File: config.mk
export PLATFORM = ihp-sg13g2
export DESIGN_NAME = multicycle_main_fsm
export DESIGN_NICKNAME = d
export VERILOG_FILES = /design/src/rtl/mc_ctrl_pkg.sv /design/src/rtl/mc_alu_decoder.sv /design/src/rtl/multicycle_main_fsm.sv
export SDC_FILE = /design/constraint.sdc
export NUM_CORES = 1
export LEC_CHECK = 0
export ABC_AREA = 0
export BUFFER_PORTS_ARGS = -buffer_cell sg13g2_buf_2
export CAP_MARGIN = 10
export CELL_PAD_IN_SITES_DETAIL_PLACEMENT = 2
export CELL_PAD_IN_SITES_GLOBAL_PLACEMENT = 2
export CORE_AREA = 20 20 83 86
export CTS_CLUSTER_DIAMETER = 120
export CTS_CLUSTER_SIZE = 7
export DETAILED_ROUTE_END_ITERATION = 16
export DIE_AREA = 0 0 103 106
export PLACE_DENSITY = 0.89
export SLEW_MARGIN = 20
export SYNTH_ARGS = -nofsm -noshare
export SYNTH_HDL_FRONTEND = slang
export SYNTH_SLANG_ARGS = --single-unit
export TNS_END_PERCENT = 100
File: constraint.sdc
create_clock -name clk -period 1.8 [get_ports clk]
set_input_delay 0.09 -clock clk [delete_from_list [all_inputs] [get_ports clk]]
set_output_delay 0.09 -clock clk [all_outputs]
set_load 0.02 [all_outputs]
File: src/rtl/mc_ctrl_pkg.sv
// mc_ctrl_pkg: shared state, opcode, command and select encodings for the multicycle controller
package mc_ctrl_pkg;
  typedef enum logic [3:0] {
    S_FETCH  = 4'd0,
    S_DECODE = 4'd1,
    S_MEMADR = 4'd2,
    S_MEMRD  = 4'd3,
    S_MEMWB  = 4'd4,
    S_MEMWR  = 4'd5,
    S_EXECR  = 4'd6,
    S_EXECI  = 4'd7,
    S_ALUWB  = 4'd8,
    S_BRANCH = 4'd9
  } state_t;
  localparam logic [1:0] ALU_ADD = 2'b00, ALU_SUB = 2'b01, ALU_AND = 2'b10, ALU_ORR = 2'b11;
  localparam logic [1:0] OP_DP = 2'b00, OP_MEM = 2'b01, OP_BR = 2'b10, OP_ILL = 2'b11;
  localparam logic [3:0] CMD_AND = 4'b0000, CMD_SUB = 4'b0010, CMD_ADD = 4'b0100,
                         CMD_CMP = 4'b1010, CMD_ORR = 4'b1100;
  localparam logic [1:0] RES_OUT = 2'b00, RES_RD = 2'b01, RES_ALU = 2'b10;
  localparam logic [1:0] SRCB_REG = 2'b00, SRCB_IMM = 2'b01, SRCB_FOUR = 2'b10;
endpackage

File: src/rtl/mc_alu_decoder.sv
// mc_alu_decoder: cmd/S field to ALU control, flag-group write enables and CMP write suppression
module mc_alu_decoder
  import mc_ctrl_pkg::*;
(
  input  logic       active,
  input  logic [4:0] funct,
  output logic [1:0] alu_control,
  output logic [1:0] flag_w,
  output logic       no_write
);
  logic [3:0] cmd;
  logic cmp, s, known;
  assign cmd = funct[4:1];
  assign cmp = cmd == CMD_CMP;
  assign s = funct[0] | cmp;
  assign known = cmd inside {CMD_AND, CMD_SUB, CMD_ADD, CMD_CMP, CMD_ORR};
  assign alu_control = !active ? ALU_ADD :
                       (cmd == CMD_SUB || cmp) ? ALU_SUB :
                       cmd == CMD_AND ? ALU_AND :
                       cmd == CMD_ORR ? ALU_ORR : ALU_ADD;
  // unrecognised commands fall back to add but never touch the flags
  assign flag_w = (active && known) ?
                  {s, s & (alu_control == ALU_ADD || alu_control == ALU_SUB)} : 2'b00;
  assign no_write = active & cmp;
endmodule

File: src/rtl/multicycle_main_fsm.sv
// multicycle_main_fsm: Moore main controller for the multicycle ARM-subset datapath.
// Define MEM_WAIT_EN to add mem_ready, which stalls FETCH/MEMRD/MEMWR until memory is ready.
module multicycle_main_fsm
  import mc_ctrl_pkg::*;
(
  input  logic       clk,
  input  logic       rst,
`ifdef MEM_WAIT_EN
  input  logic       mem_ready,
`endif
  input  logic [1:0] Op,
  input  logic [5:0] Funct,
  input  logic [3:0] Rd,
  output logic       IRWrite,
  output logic       NextPC,
  output logic       AdrSrc,
  output logic       ALUSrcA,
  output logic [1:0] ALUSrcB,
  output logic [1:0] ResultSrc,
  output logic [1:0] ImmSrc,
  output logic [1:0] RegSrc,
  output logic [1:0] ALUControl,
  output logic [1:0] FlagW,
  output logic       RegW,
  output logic       MemW,
  output logic       PCS,
  output logic       NoWrite,
  output logic       illegal_op,
  output logic [3:0] state_o
);
  state_t state, state_n;
  logic ready, fetch, decode, memadr, memrd, memwb, memwr, execr, execi, aluwb, branch;
  logic [1:0] flag_w_raw;
`ifdef MEM_WAIT_EN
  assign ready = mem_ready;
`else
  assign ready = 1'b1;
`endif
  always_ff @(posedge clk or negedge rst)
    if (!rst) state <= S_FETCH;
    else state <= state_n;
  always_comb begin
    state_n = S_FETCH;
    case (state)
      S_FETCH:  state_n = ready ? S_DECODE : S_FETCH;
      S_DECODE: state_n = Op == OP_MEM ? S_MEMADR :
                          Op == OP_DP  ? (Funct[5] ? S_EXECI : S_EXECR) :
                          Op == OP_BR  ? S_BRANCH : S_FETCH;
      S_MEMADR: state_n = Funct[0] ? S_MEMRD : S_MEMWR;
      S_MEMRD:  state_n = ready ? S_MEMWB : S_MEMRD;
      S_MEMWR:  state_n = ready ? S_FETCH : S_MEMWR;
      S_EXECR, S_EXECI: state_n = S_ALUWB;
      default:  state_n = S_FETCH;
    endcase
  end
  assign fetch  = state == S_FETCH;
  assign decode = state == S_DECODE;
  assign memadr = state == S_MEMADR;
  assign memrd  = state == S_MEMRD;
  assign memwb  = state == S_MEMWB;
  assign memwr  = state == S_MEMWR;
  assign execr  = state == S_EXECR;
  assign execi  = state == S_EXECI;
  assign aluwb  = state == S_ALUWB;
  assign branch = state == S_BRANCH;
  mc_alu_decoder u_alu_dec (
    .active      (execr | execi),
    .funct       (Funct[4:0]),
    .alu_control (ALUControl),
    .flag_w      (flag_w_raw),
    .no_write    (NoWrite)
  );
  // strobes are gated by rst so nothing fires while reset holds the FSM in FETCH
  assign IRWrite    = rst & fetch & ready;
  assign NextPC     = rst & fetch & ready;
  assign RegW       = rst & (memwb | aluwb);
  assign MemW       = rst & memwr & ready;
  assign PCS        = rst & (branch | (Rd == 4'hF & (memwb | aluwb)));
  assign FlagW      = rst ? flag_w_raw : 2'b00;
  assign illegal_op = rst & decode & (Op == OP_ILL);
  assign AdrSrc     = memrd | memwr;
  assign ALUSrcA    = fetch | decode;
  assign ALUSrcB    = (fetch | decode) ? SRCB_FOUR : (memadr | execi | branch) ? SRCB_IMM : SRCB_REG;
  assign ResultSrc  = (fetch | decode | branch) ? RES_ALU : memwb ? RES_RD : RES_OUT;
  assign ImmSrc     = Op;
  assign RegSrc     = {Op == OP_BR, Op == OP_MEM};
  assign state_o    = state;
endmodule

==> results of run 1 <==
-- placed cells by master (no fill, tap or decap), drive strengths merged, types with 3 or more instances in the layout --
| cell | instances |
|---|---|
| nand2 | 6 |
| a21oi | 7 |
| nand2b | 4 |
| inv | 6 |
| buf | 44 |
| nor3 | 6 |
| nor2b | 6 |
| nand4 | 3 |
| o21ai | 6 |
| dfrbpq | 4 |
| nor2 | 6 |
-- worst paths after layout --
| check | slack, ps | start | cells after the start | end |
|---|---|---|---|---|
| setup / recovery | 690 | state_o[2]$_DFF_PN0_ | 5 | IRWrite |
| hold reg to reg | 380 | state_o[3]$_DFF_PN0_ | 1 | state_o[3]$_DFF_PN0_ |
| min in group asynchronous | 190 | rst | 1 | state_o[1]$_DFF_PN0_ |
| hold / removal | 180 | Funct[5] | 3 | state_o[0]$_DFF_PN0_ |
| max in group asynchronous | 1590 | rst | 1 | state_o[0]$_DFF_PN0_ |
| setup reg to reg | 950 | state_o[1]$_DFF_PN0_ | 4 | state_o[1]$_DFF_PN0_ |
-- area by class of cell --
class | count | area [um2] | share of cell area
multi-input cells | 56 | 553 | 0.471
flip-flops and latches | 4 | 196 | 0.167
inverters | 6 | 32.7 | 0.0278
clock buffers | 3 | 27.2 | 0.0231
repair buffers | 41 | 367 | 0.312
-- per-layer routing --
layer,up-vias,track usage
Metal5,-,0
Metal2,298,0.117
Metal4,0,0
Metal3,8,0.0606
Metal1,322,-
-- per-stage QoR --
stage,utilization,setup slack [ps]
3_5_place_dp,0.304,829
2_1_floorplan,-,785
3_3_place_gp,0.304,880
5_1_grt,0.312,587
6_report,0.312,687
4_1_cts,0.312,671
-- report_power, final --
part	total, W	internal, W	switching [W]
Clock	0.0000560	0.0000325	0.0000234
Combinational	0.000453	0.000173	0.000280
Sequential	0.000208	0.000172	0.0000366
-- kinds of logic (layout without fill, tap and decap cells) --
| logic type | Yosys count | count (layout) | synth area share |
|---|---|---|---|
| AOI/OAI and AO/OA | 14 | 14 | 0.144 |
| and+or+nand+nor | 38 | 38 | 0.406 |
| DFF | 4 | 4 | 0.219 |
| buffers and inverters | 13 | 50 | 0.162 |
| xor gates and xnor gates | 3 | 3 | 0.0487 |
| muxes | 1 | 1 | 0.0203 |
-- worst max-delay path: stages (launching register included) --
cell and delay [ps]:
dfrbpq_1 210, buf_1 140, or2_2 180, or2_1 140
nor3_2 90, buf_2 120
==> flow_summary.json, run 1 <==
{
  "wl_um": 3200,
  "power.leakage_nw": 163,
  "clkTransAtPathRegs_ps": 30,
  "power_w": 0.000717,
  "drtIter0Drc": 28,
  "cts_tree": "built",
  "grt_overflow_total": 0,
  "finalCritPeriodShare": 0.619,
  "cp_max_fo": 6,
  "diodes": 0,
  "design.core.area_um2": 3770,
  "wl_metal2_um": 1930,
  "endpoint_kind": "primary output",
  "num_io_pins": 39,
  "routed_via_density": 5.71,
  "gp_congestion": 0.526,
  "fmax_mhz": 898,
  "num_tap_cells": 0,
  "fin_tns_setup_ps": 0,
  "outcome": "completed",
  "grt_setup_unrepaired": "false",
  "stdcell_count": 110,
  "worst_setup_path_start_kind": "flip-flop",
  "area_delta_synth_final_pct": 31.4,
  "grt_usage": 0.0423,
  "ant_nets": 0,
  "clock_sinks": 4,
  "grt_first_pass_wirelength_um": 4910,
  "grt_max_degree": 9,
  "place_inst": 107,
  "route.metal4.wl_um": 21,
  "min_period_ps": 1110,
  "vdd_ir_drop_max_mv": 2.86,
  "dr.max_layer_used": "Metal4",
  "rows": 16,
  "powerDensity_nw_per_um2": 610,
  "skew_ps": 0.654,
  "ys_seq_area_frac": 0.219,
  "nNetsFinal": 126,
  "syn-instance-count": 73,
  "postSynthNetCount": 87,
  "hold_ws_ps": 180,
  "cts_root_buf": "buf_2",
  "hold_viol_final": 0,
  "synth_top_cell_by_area": "dfrbpq_1",
  "setup_viol": 0,
  "h-tree-depth": 1,
  "io_buffers": 38,
  "yosysMostFrequentCell": "a21oi_1",
  "place_hpwl_um": 2820,
  "stdcell_area_um2": 1180,
  "largest_reg_flops": 4,
  "synth_top_area_frac": 0.219,
  "die_height_um": 106,
  "criticalPathCategory": "flip-flop to primary output",
  "drive_gt1_frac": 0.409,
  "ys_top_cells_by_area": "dfrbpq_1 (22%), a21oi_1 (7.1%), nor2b_1 (6.1%)",
  "clock_latency_ps": 140,
  "dieArea_um2": 10900,
  "max_slew_margin": 0.938,
  "fill_cells": 298,
  "numCtsBuffers": 3,
  "tightestPinTransition_ps": 156,
  "grt_pass1_vias": 665,
  "antenna_found_initial": 0,
  "clockBufferDepth": 2,
  "ys_seq_elements": 4,
  "maxCapViolCount": 0,
  "wl_per_cell_um": 29.1,
  "ctsResizeCount": 0,
  "dr_wl_metal3_um": 1250,
  "start_util": 0.237,
  "route.detailed.drc": 0,
  "ys_warn_count": 1,
  "drv_slew": 0,
  "hold_path.class": "input port to flip-flop",
  "synth_area_um2": 894,
  "die_width_um": 103,
  "first_pass_iters": 2,
  "cp.required_ps": 1710,
  "dpl-instance-area_um2": 1150,
  "synth.avg_cell_area_um2": 12.3,
  "hold_buffers": 0,
  "postCtsSetupBuffers": 0,
  "synth-main-ff-cell": "dfrbpq_1",
  "synth_cell_type_count": 25,
  "arrival_ps": 1020,
  "drv_fanout": 0,
  "via_count": 628
}
(Power assumes the default switching activity.)
==> inputs of run 2 (changes only) <==
- CORE_AREA: 20 20 83 86 -> unset
- CORE_MARGIN: unset -> 20
- CORE_UTILIZATION: unset -> 22
- DIE_AREA: 0 0 103 106 -> unset
- PLACE_DENSITY: 0.89 -> 0.87
- clock period: 1.8 -> 1.1 ns (I/O delays scaled with it)
==> flow_summary.json, run 2 (synthesized netlist as in run 1, its figures left out) <==
{
  "outcome": "completed",
  "cp_max_fo": 7,
  "h-tree-depth": 1,
  "rrSetupSlack_ps": 210,
  "slowest_delay_ps": 250,
  "nNetsFinal": 126,
  "antenna_found_initial": 0,
  "diodes": 0,
  "power.leakage_nw": 165,
  "rows": 16,
  "multi_input_area_um2": 570,
  "setup_viol": 0,
  "drv_slew": 0,
  "via_count": 619,
  "worstHoldPathCells": 3,
  "die_width_um": 104,
  "cp_cell_sequence": "buf_2 -> inv_1 -> nand3_1 -> a21oi_1 -> buf_2",
  "drive_gt1_frac": 0.455,
  "cp.required_ps": 1040,
  "tightestPinTransition_ps": 176,
  "worst_setup_path_start_kind": "flip-flop",
  "num_tap_cells": 0,
  "drtIter0Drc": 34,
  "pwr-share-seq": 0.297,
  "route.detailed.drc": 0,
  "clock_latency_ps": 140,
  "skew_ps": 1.88,
  "grt_first_pass_wirelength_um": 4750,
  "fmax_mhz": 955,
  "mostFrequentLayoutCell": "buf_2",
  "route.metal4.wl_um": 0,
  "start_util": 0.233,
  "grt_overflow_total": 0,
  "clockBufferDepth": 2,
  "rr_worst_depth": 4,
  "crit_top_cell": "buf_2",
  "ant_nets": 0,
  "crit_family": "buffers and inverters",
  "wl_per_cell_um": 28.7,
  "arrival_ps": 990,
  "swShare": 0.469,
  "hold_path.class": "input port to flip-flop",
  "dr_wl_metal3_um": 1230,
  "powerDensity_nw_per_um2": 1000,
  "wl_metal2_um": 1920,
  "intPower_w": 0.000635,
  "timing.rr.start": "state_o[1]$_DFF_PN0_",
  "numCtsBuffers": 3,
  "cts_root_buf": "buf_2",
  "holdPathEnd": "state_o[0]$_DFF_PN0_",
  "num_io_pins": 39,
  "dieArea_um2": 10800,
  "fill_cells": 296,
  "layout_common_cells": "buf_2 (43), a21oi_1 (7)",
  "combPwrFrac": 0.628,
  "die_height_um": 104,
  "grt_usage": 0.0411,
  "place_hpwl_um": 2700,
  "place_inst": 107,
  "holdCritStartpoint": "Funct[5]",
  "final_core_util": 0.312,
  "hold_buffers": 0,
  "p_switching_w": 0.000562,
  "critPathBufInv": 3,
  "first_pass_iters": 4,
  "grt_setup_unrepaired": "true",
  "endpoint_kind": "primary output",
  "clock_power_share": 0.075,
  "drv_fanout": 0,
  "largest_reg_flops": 4,
  "routed_via_density": 5.63,
  "design.core.area_um2": 3830,
  "clkTransAtPathRegs_ps": 30,
  "area_delta_synth_final_pct": 33.7,
  "vdd_ir_drop_max_mv": 10.9,
  "r2r_end": "state_o[1]$_DFF_PN0_",
  "hold_viol_final": 0,
  "clock_sinks": 4,
  "grt_pass1_vias": 657,
  "wl_um": 3160,
  "criticalPathCategory": "flip-flop to primary output",
  "cp_slowest_cell": "dfrbpq_1",
  "gp_congestion": 0.523,
  "maxCapViolCount": 0,
  "stdcell_count": 110,
  "max_slew_margin": 0.930,
  "finalCritPeriodShare": 0.952,
  "seqCellArea_um2": 196,
  "io_buffers": 38,
  "grt_max_degree": 9,
  "cts_tree": "built",
  "min_period_ps": 1050
}
-- run 2: cell count changes in the layout (fill, tap and decap cells not counted) --
cell / previous run / this run
buf_1: 3 / 1
buf_2: 41 / 43
nand2b_1: 3 / 2
nand2b_2: 1 / 2
nor2b_1: 6 / 5
nor2b_2: 0 / 1
nor3_1: 4 / 3
nor3_2: 2 / 3
-- run 2: what timing repair did --
action,CTS,global route
setup buffers,0,0
gates resized for setup,0,4
hold endpoints to repair,0,0
endpoints found under the setup margin,0,7
-- run 2: layout make-up --
class / count / share of cell area
clock buffer: 3 / 0.0228
multi-input combinational: 56 / 0.476
sequential: 4 / 0.164
inverter: 6 / 0.0273
timing repair buffer: 41 / 0.310
-- run 2: per-stage QoR --
step	TNS (ps)	setup WS, ps	cell area, um2	hold WS (ps)	total power, W
3_5_place_dp	0	182	1150	294	0.00109
4_1_cts	0	14.0	1180	152	0.00119
5_1_grt	-14.8	-9.95	1200	149	0.00129
3_3_place_gp	0	227	1150	291	0.00107
6_report	0	52.4	1200	154	0.00120
2_1_floorplan	0	120	894	152	0.000878
-- run 2: routing by layer --
metal | global-route usage | vias to the layer above | part of all wire
Metal2 | 0.113 | 297 | 0.61
Metal5 | 0 | - | 0
Metal3 | 0.0591 | 0 | 0.39
Metal1 | - | 322 | -
Metal4 | 0 | 0 | 0
-- run 2: how the worst max path moves through the flow --
stage	from	end	slack [ps]	depth (start not counted)
CTS	state_o[1]$_DFF_PN0_	MemW	10	4
global route	state_o[1]$_DFF_PN0_	ALUSrcB[0]	-10	4
floorplan	state_o[2]$_DFF_PN0_	NextPC	120	5
finish	state_o[0]$_DFF_PN0_	RegW	50	5
detailed placement	state_o[1]$_DFF_PN0_	state_o[1]$_DFF_PN0_	180	4
global placement	state_o[1]$_DFF_PN0_	state_o[1]$_DFF_PN0_	230	4
-- run 2: power groups by stage --
| stage | Combinational (W) | Clock (W) | Sequential (W) |
|---|---|---|---|
| 6_report | 0.000752 | 0.0000896 | 0.000355 |
| 5_1_grt | 0.000832 | 0.0000970 | 0.000364 |
| 4_1_cts | 0.000749 | 0.0000915 | 0.000349 |
| 3_5_place_dp | 0.000742 | 0 | 0.000351 |
| 3_3_place_gp | 0.000724 | 0 | 0.000347 |
| 2_1_floorplan | 0.000529 | 0 | 0.000350 |
-- run 2: tightest hold or removal path, stage by stage --
cell and delay (ps):
buf_2 60, o21ai_1 90, a21oi_1 60
==> inputs of run 3 (changes only) <==
- BUFFER_PORTS_ARGS: -buffer_cell sg13g2_buf_2 -> unset
- CORE_AREA: unset -> 20 20 83 86
- CORE_MARGIN: 20 -> unset
- CORE_UTILIZATION: 22 -> unset
- DIE_AREA: unset -> 0 0 103 106
- DONT_BUFFER_PORTS: unset -> 1
- PLACE_DENSITY: 0.87 -> 0.67
==> flow_summary.json, run 3 (synthesized netlist as in run 1, its figures left out) <==
{
  "numCtsBuffers": 3,
  "route.metal4.wl_um": 10,
  "place_inst": 84,
  "clock_power_share": 0.084,
  "power.leakage_nw": 172,
  "via_count": 496,
  "setup_viol": 0,
  "die_height_um": 106,
  "die_width_um": 103,
  "clock_latency_ps": 140,
  "fmax_mhz": 976,
  "hold_path.class": "input port to async pin",
  "outcome": "completed",
  "grt_setup_unrepaired": "false",
  "intPower_w": 0.000560,
  "diodes": 0,
  "cp_max_fo": 7,
  "criticalPathCategory": "flip-flop to primary output",
  "drtIter0Drc": 14,
  "first_pass_iters": 2,
  "clkTransAtPathRegs_ps": 30,
  "routed_via_density": 5.70,
  "clockBufferDepth": 2,
  "antenna_found_initial": 0,
  "h-tree-depth": 1,
  "dpl-instance-area_um2": 943,
  "ant_nets": 0,
  "drv_slew": 0,
  "start_util": 0.237,
  "gp_congestion": 0.512,
  "rows": 16,
  "min_period_ps": 1020,
  "pwr-share-seq": 0.330,
  "clock_sinks": 4,
  "hold_viol_final": 0,
  "largest_reg_flops": 4,
  "worst_setup_path_start_kind": "flip-flop",
  "fin_ws_ps": 75.1,
  "fill_cells": 299,
  "skew_ps": 0.135,
  "stdcell_count": 87,
  "grt_first_pass_wirelength_um": 3940,
  "wl_um": 2660,
  "grt_usage": 0.0348,
  "dr_wl_metal3_um": 976,
  "io_buffers": 0,
  "fin_tns_setup_ps": 0,
  "route.detailed.drc": 0,
  "place_hpwl_um": 2320,
  "endpoint_kind": "primary output",
  "post-place-ws_ps": 169,
  "cts_tree": "built",
  "vdd_ir_drop_max_mv": 9.74,
  "nNetsFinal": 103,
  "maxCapViolCount": 0,
  "wl_metal2_um": 1680,
  "powerDensity_nw_per_um2": 1090,
  "tightestPinTransition_ps": 225,
  "combPwrFrac": 0.587,
  "mostFrequentLayoutCell": "buf_2",
  "num_tap_cells": 0,
  "num_io_pins": 39,
  "finalCritPeriodShare": 0.932,
  "area_delta_synth_final_pct": 8.92,
  "design.core.area_um2": 3770,
  "arrival_ps": 970,
  "critPathLaunch": "state_o[2]$_DFF_PN0_",
  "grt_max_degree": 9,
  "grt_overflow_total": 0,
  "drv_fanout": 0,
  "timing.rr.start": "state_o[1]$_DFF_PN0_",
  "layout_common_cells": "buf_2 (11), buf_1 (9), a21oi_1 (7)",
  "cts_root_buf": "buf_2",
  "wl_per_cell_um": 30.6,
  "swShare": 0.472,
  "dieArea_um2": 10900,
  "cp.required_ps": 1040,
  "stdcell_area_um2": 974,
  "p_switching_w": 0.000501,
  "max_slew_margin": 0.910,
  "grt_pass1_vias": 570,
  "drive_gt1_frac": 0.195
}
==> run 3: cell count changes in the layout (fill, tap and decap cells not counted), sizes merged <==
cell / delta
buf: -23
==> run 3: through the flow <==
step | utilization | power (W) | hold WS, ps
finish | 0.258 | 0.00106 | 13.5
global route | 0.258 | 0.00114 | 4.71
CTS | 0.257 | 0.00107 | 14.7
detailed placement | 0.250 | 0.000982 | 110
global placement | 0.250 | 0.000964 | 110
floorplan | - | 0.000878 | 152
==> run 3: worst paths after layout <==
check	to	slack (ps)	cells after the start
worst min register to register	state_o[3]$_DFF_PN0_	390	2
worst max-delay path	FlagW[1]	80	4
worst max register to register	state_o[1]$_DFF_PN0_	230	4
max in group asynchronous	state_o[0]$_DFF_PN0_	1070	0
worst min-delay path	state_o[1]$_DFF_PN0_	10	0
min in group clk	state_o[2]$_DFF_PN0_	60	2
==> run 3: routing by layer <==
metal   up-vias  global-route usage  share of wire
Metal2      219               0.106           0.63
Metal1      272                   -              -
Metal3        5              0.0421           0.37
Metal5        -                   0              0
Metal4        0            0.000920         0.0038
==> run 3: worst max-delay path, stage by stage, from the launching register on <==
cell and delay, ps:
dfrbpq_1 250, buf_2 160, nand4_1 180, nor2_1 120
buf_2 120
==> run 3: repair_timing <==
action / 4_1_cts / 5_1_grt
setup endpoints to repair: 0 / 3
setup buffers: 0 / 0
hold buffers: 0 / 0
resized for setup: 0 / 1
==> run 3: layout make-up <==
type | count | area [um2] | share of cell area
multi-input combinational | 56 | 557 | 0.572
inverter | 6 | 32.7 | 0.0335
timing repair buffer | 18 | 161 | 0.166
sequential | 4 | 196 | 0.201
clock buffer | 3 | 27.2 | 0.0279
==> run 3: power by group through the flow <==
stage / clock [W] / combinational [W] / sequential (W)
floorplan: 0 / 0.000529 / 0.000350
global placement: 0 / 0.000623 / 0.000341
detailed placement: 0 / 0.000634 / 0.000348
CTS: 0.0000880 / 0.000638 / 0.000348
global route: 0.0000960 / 0.000688 / 0.000360
finish: 0.0000888 / 0.000622 / 0.000350
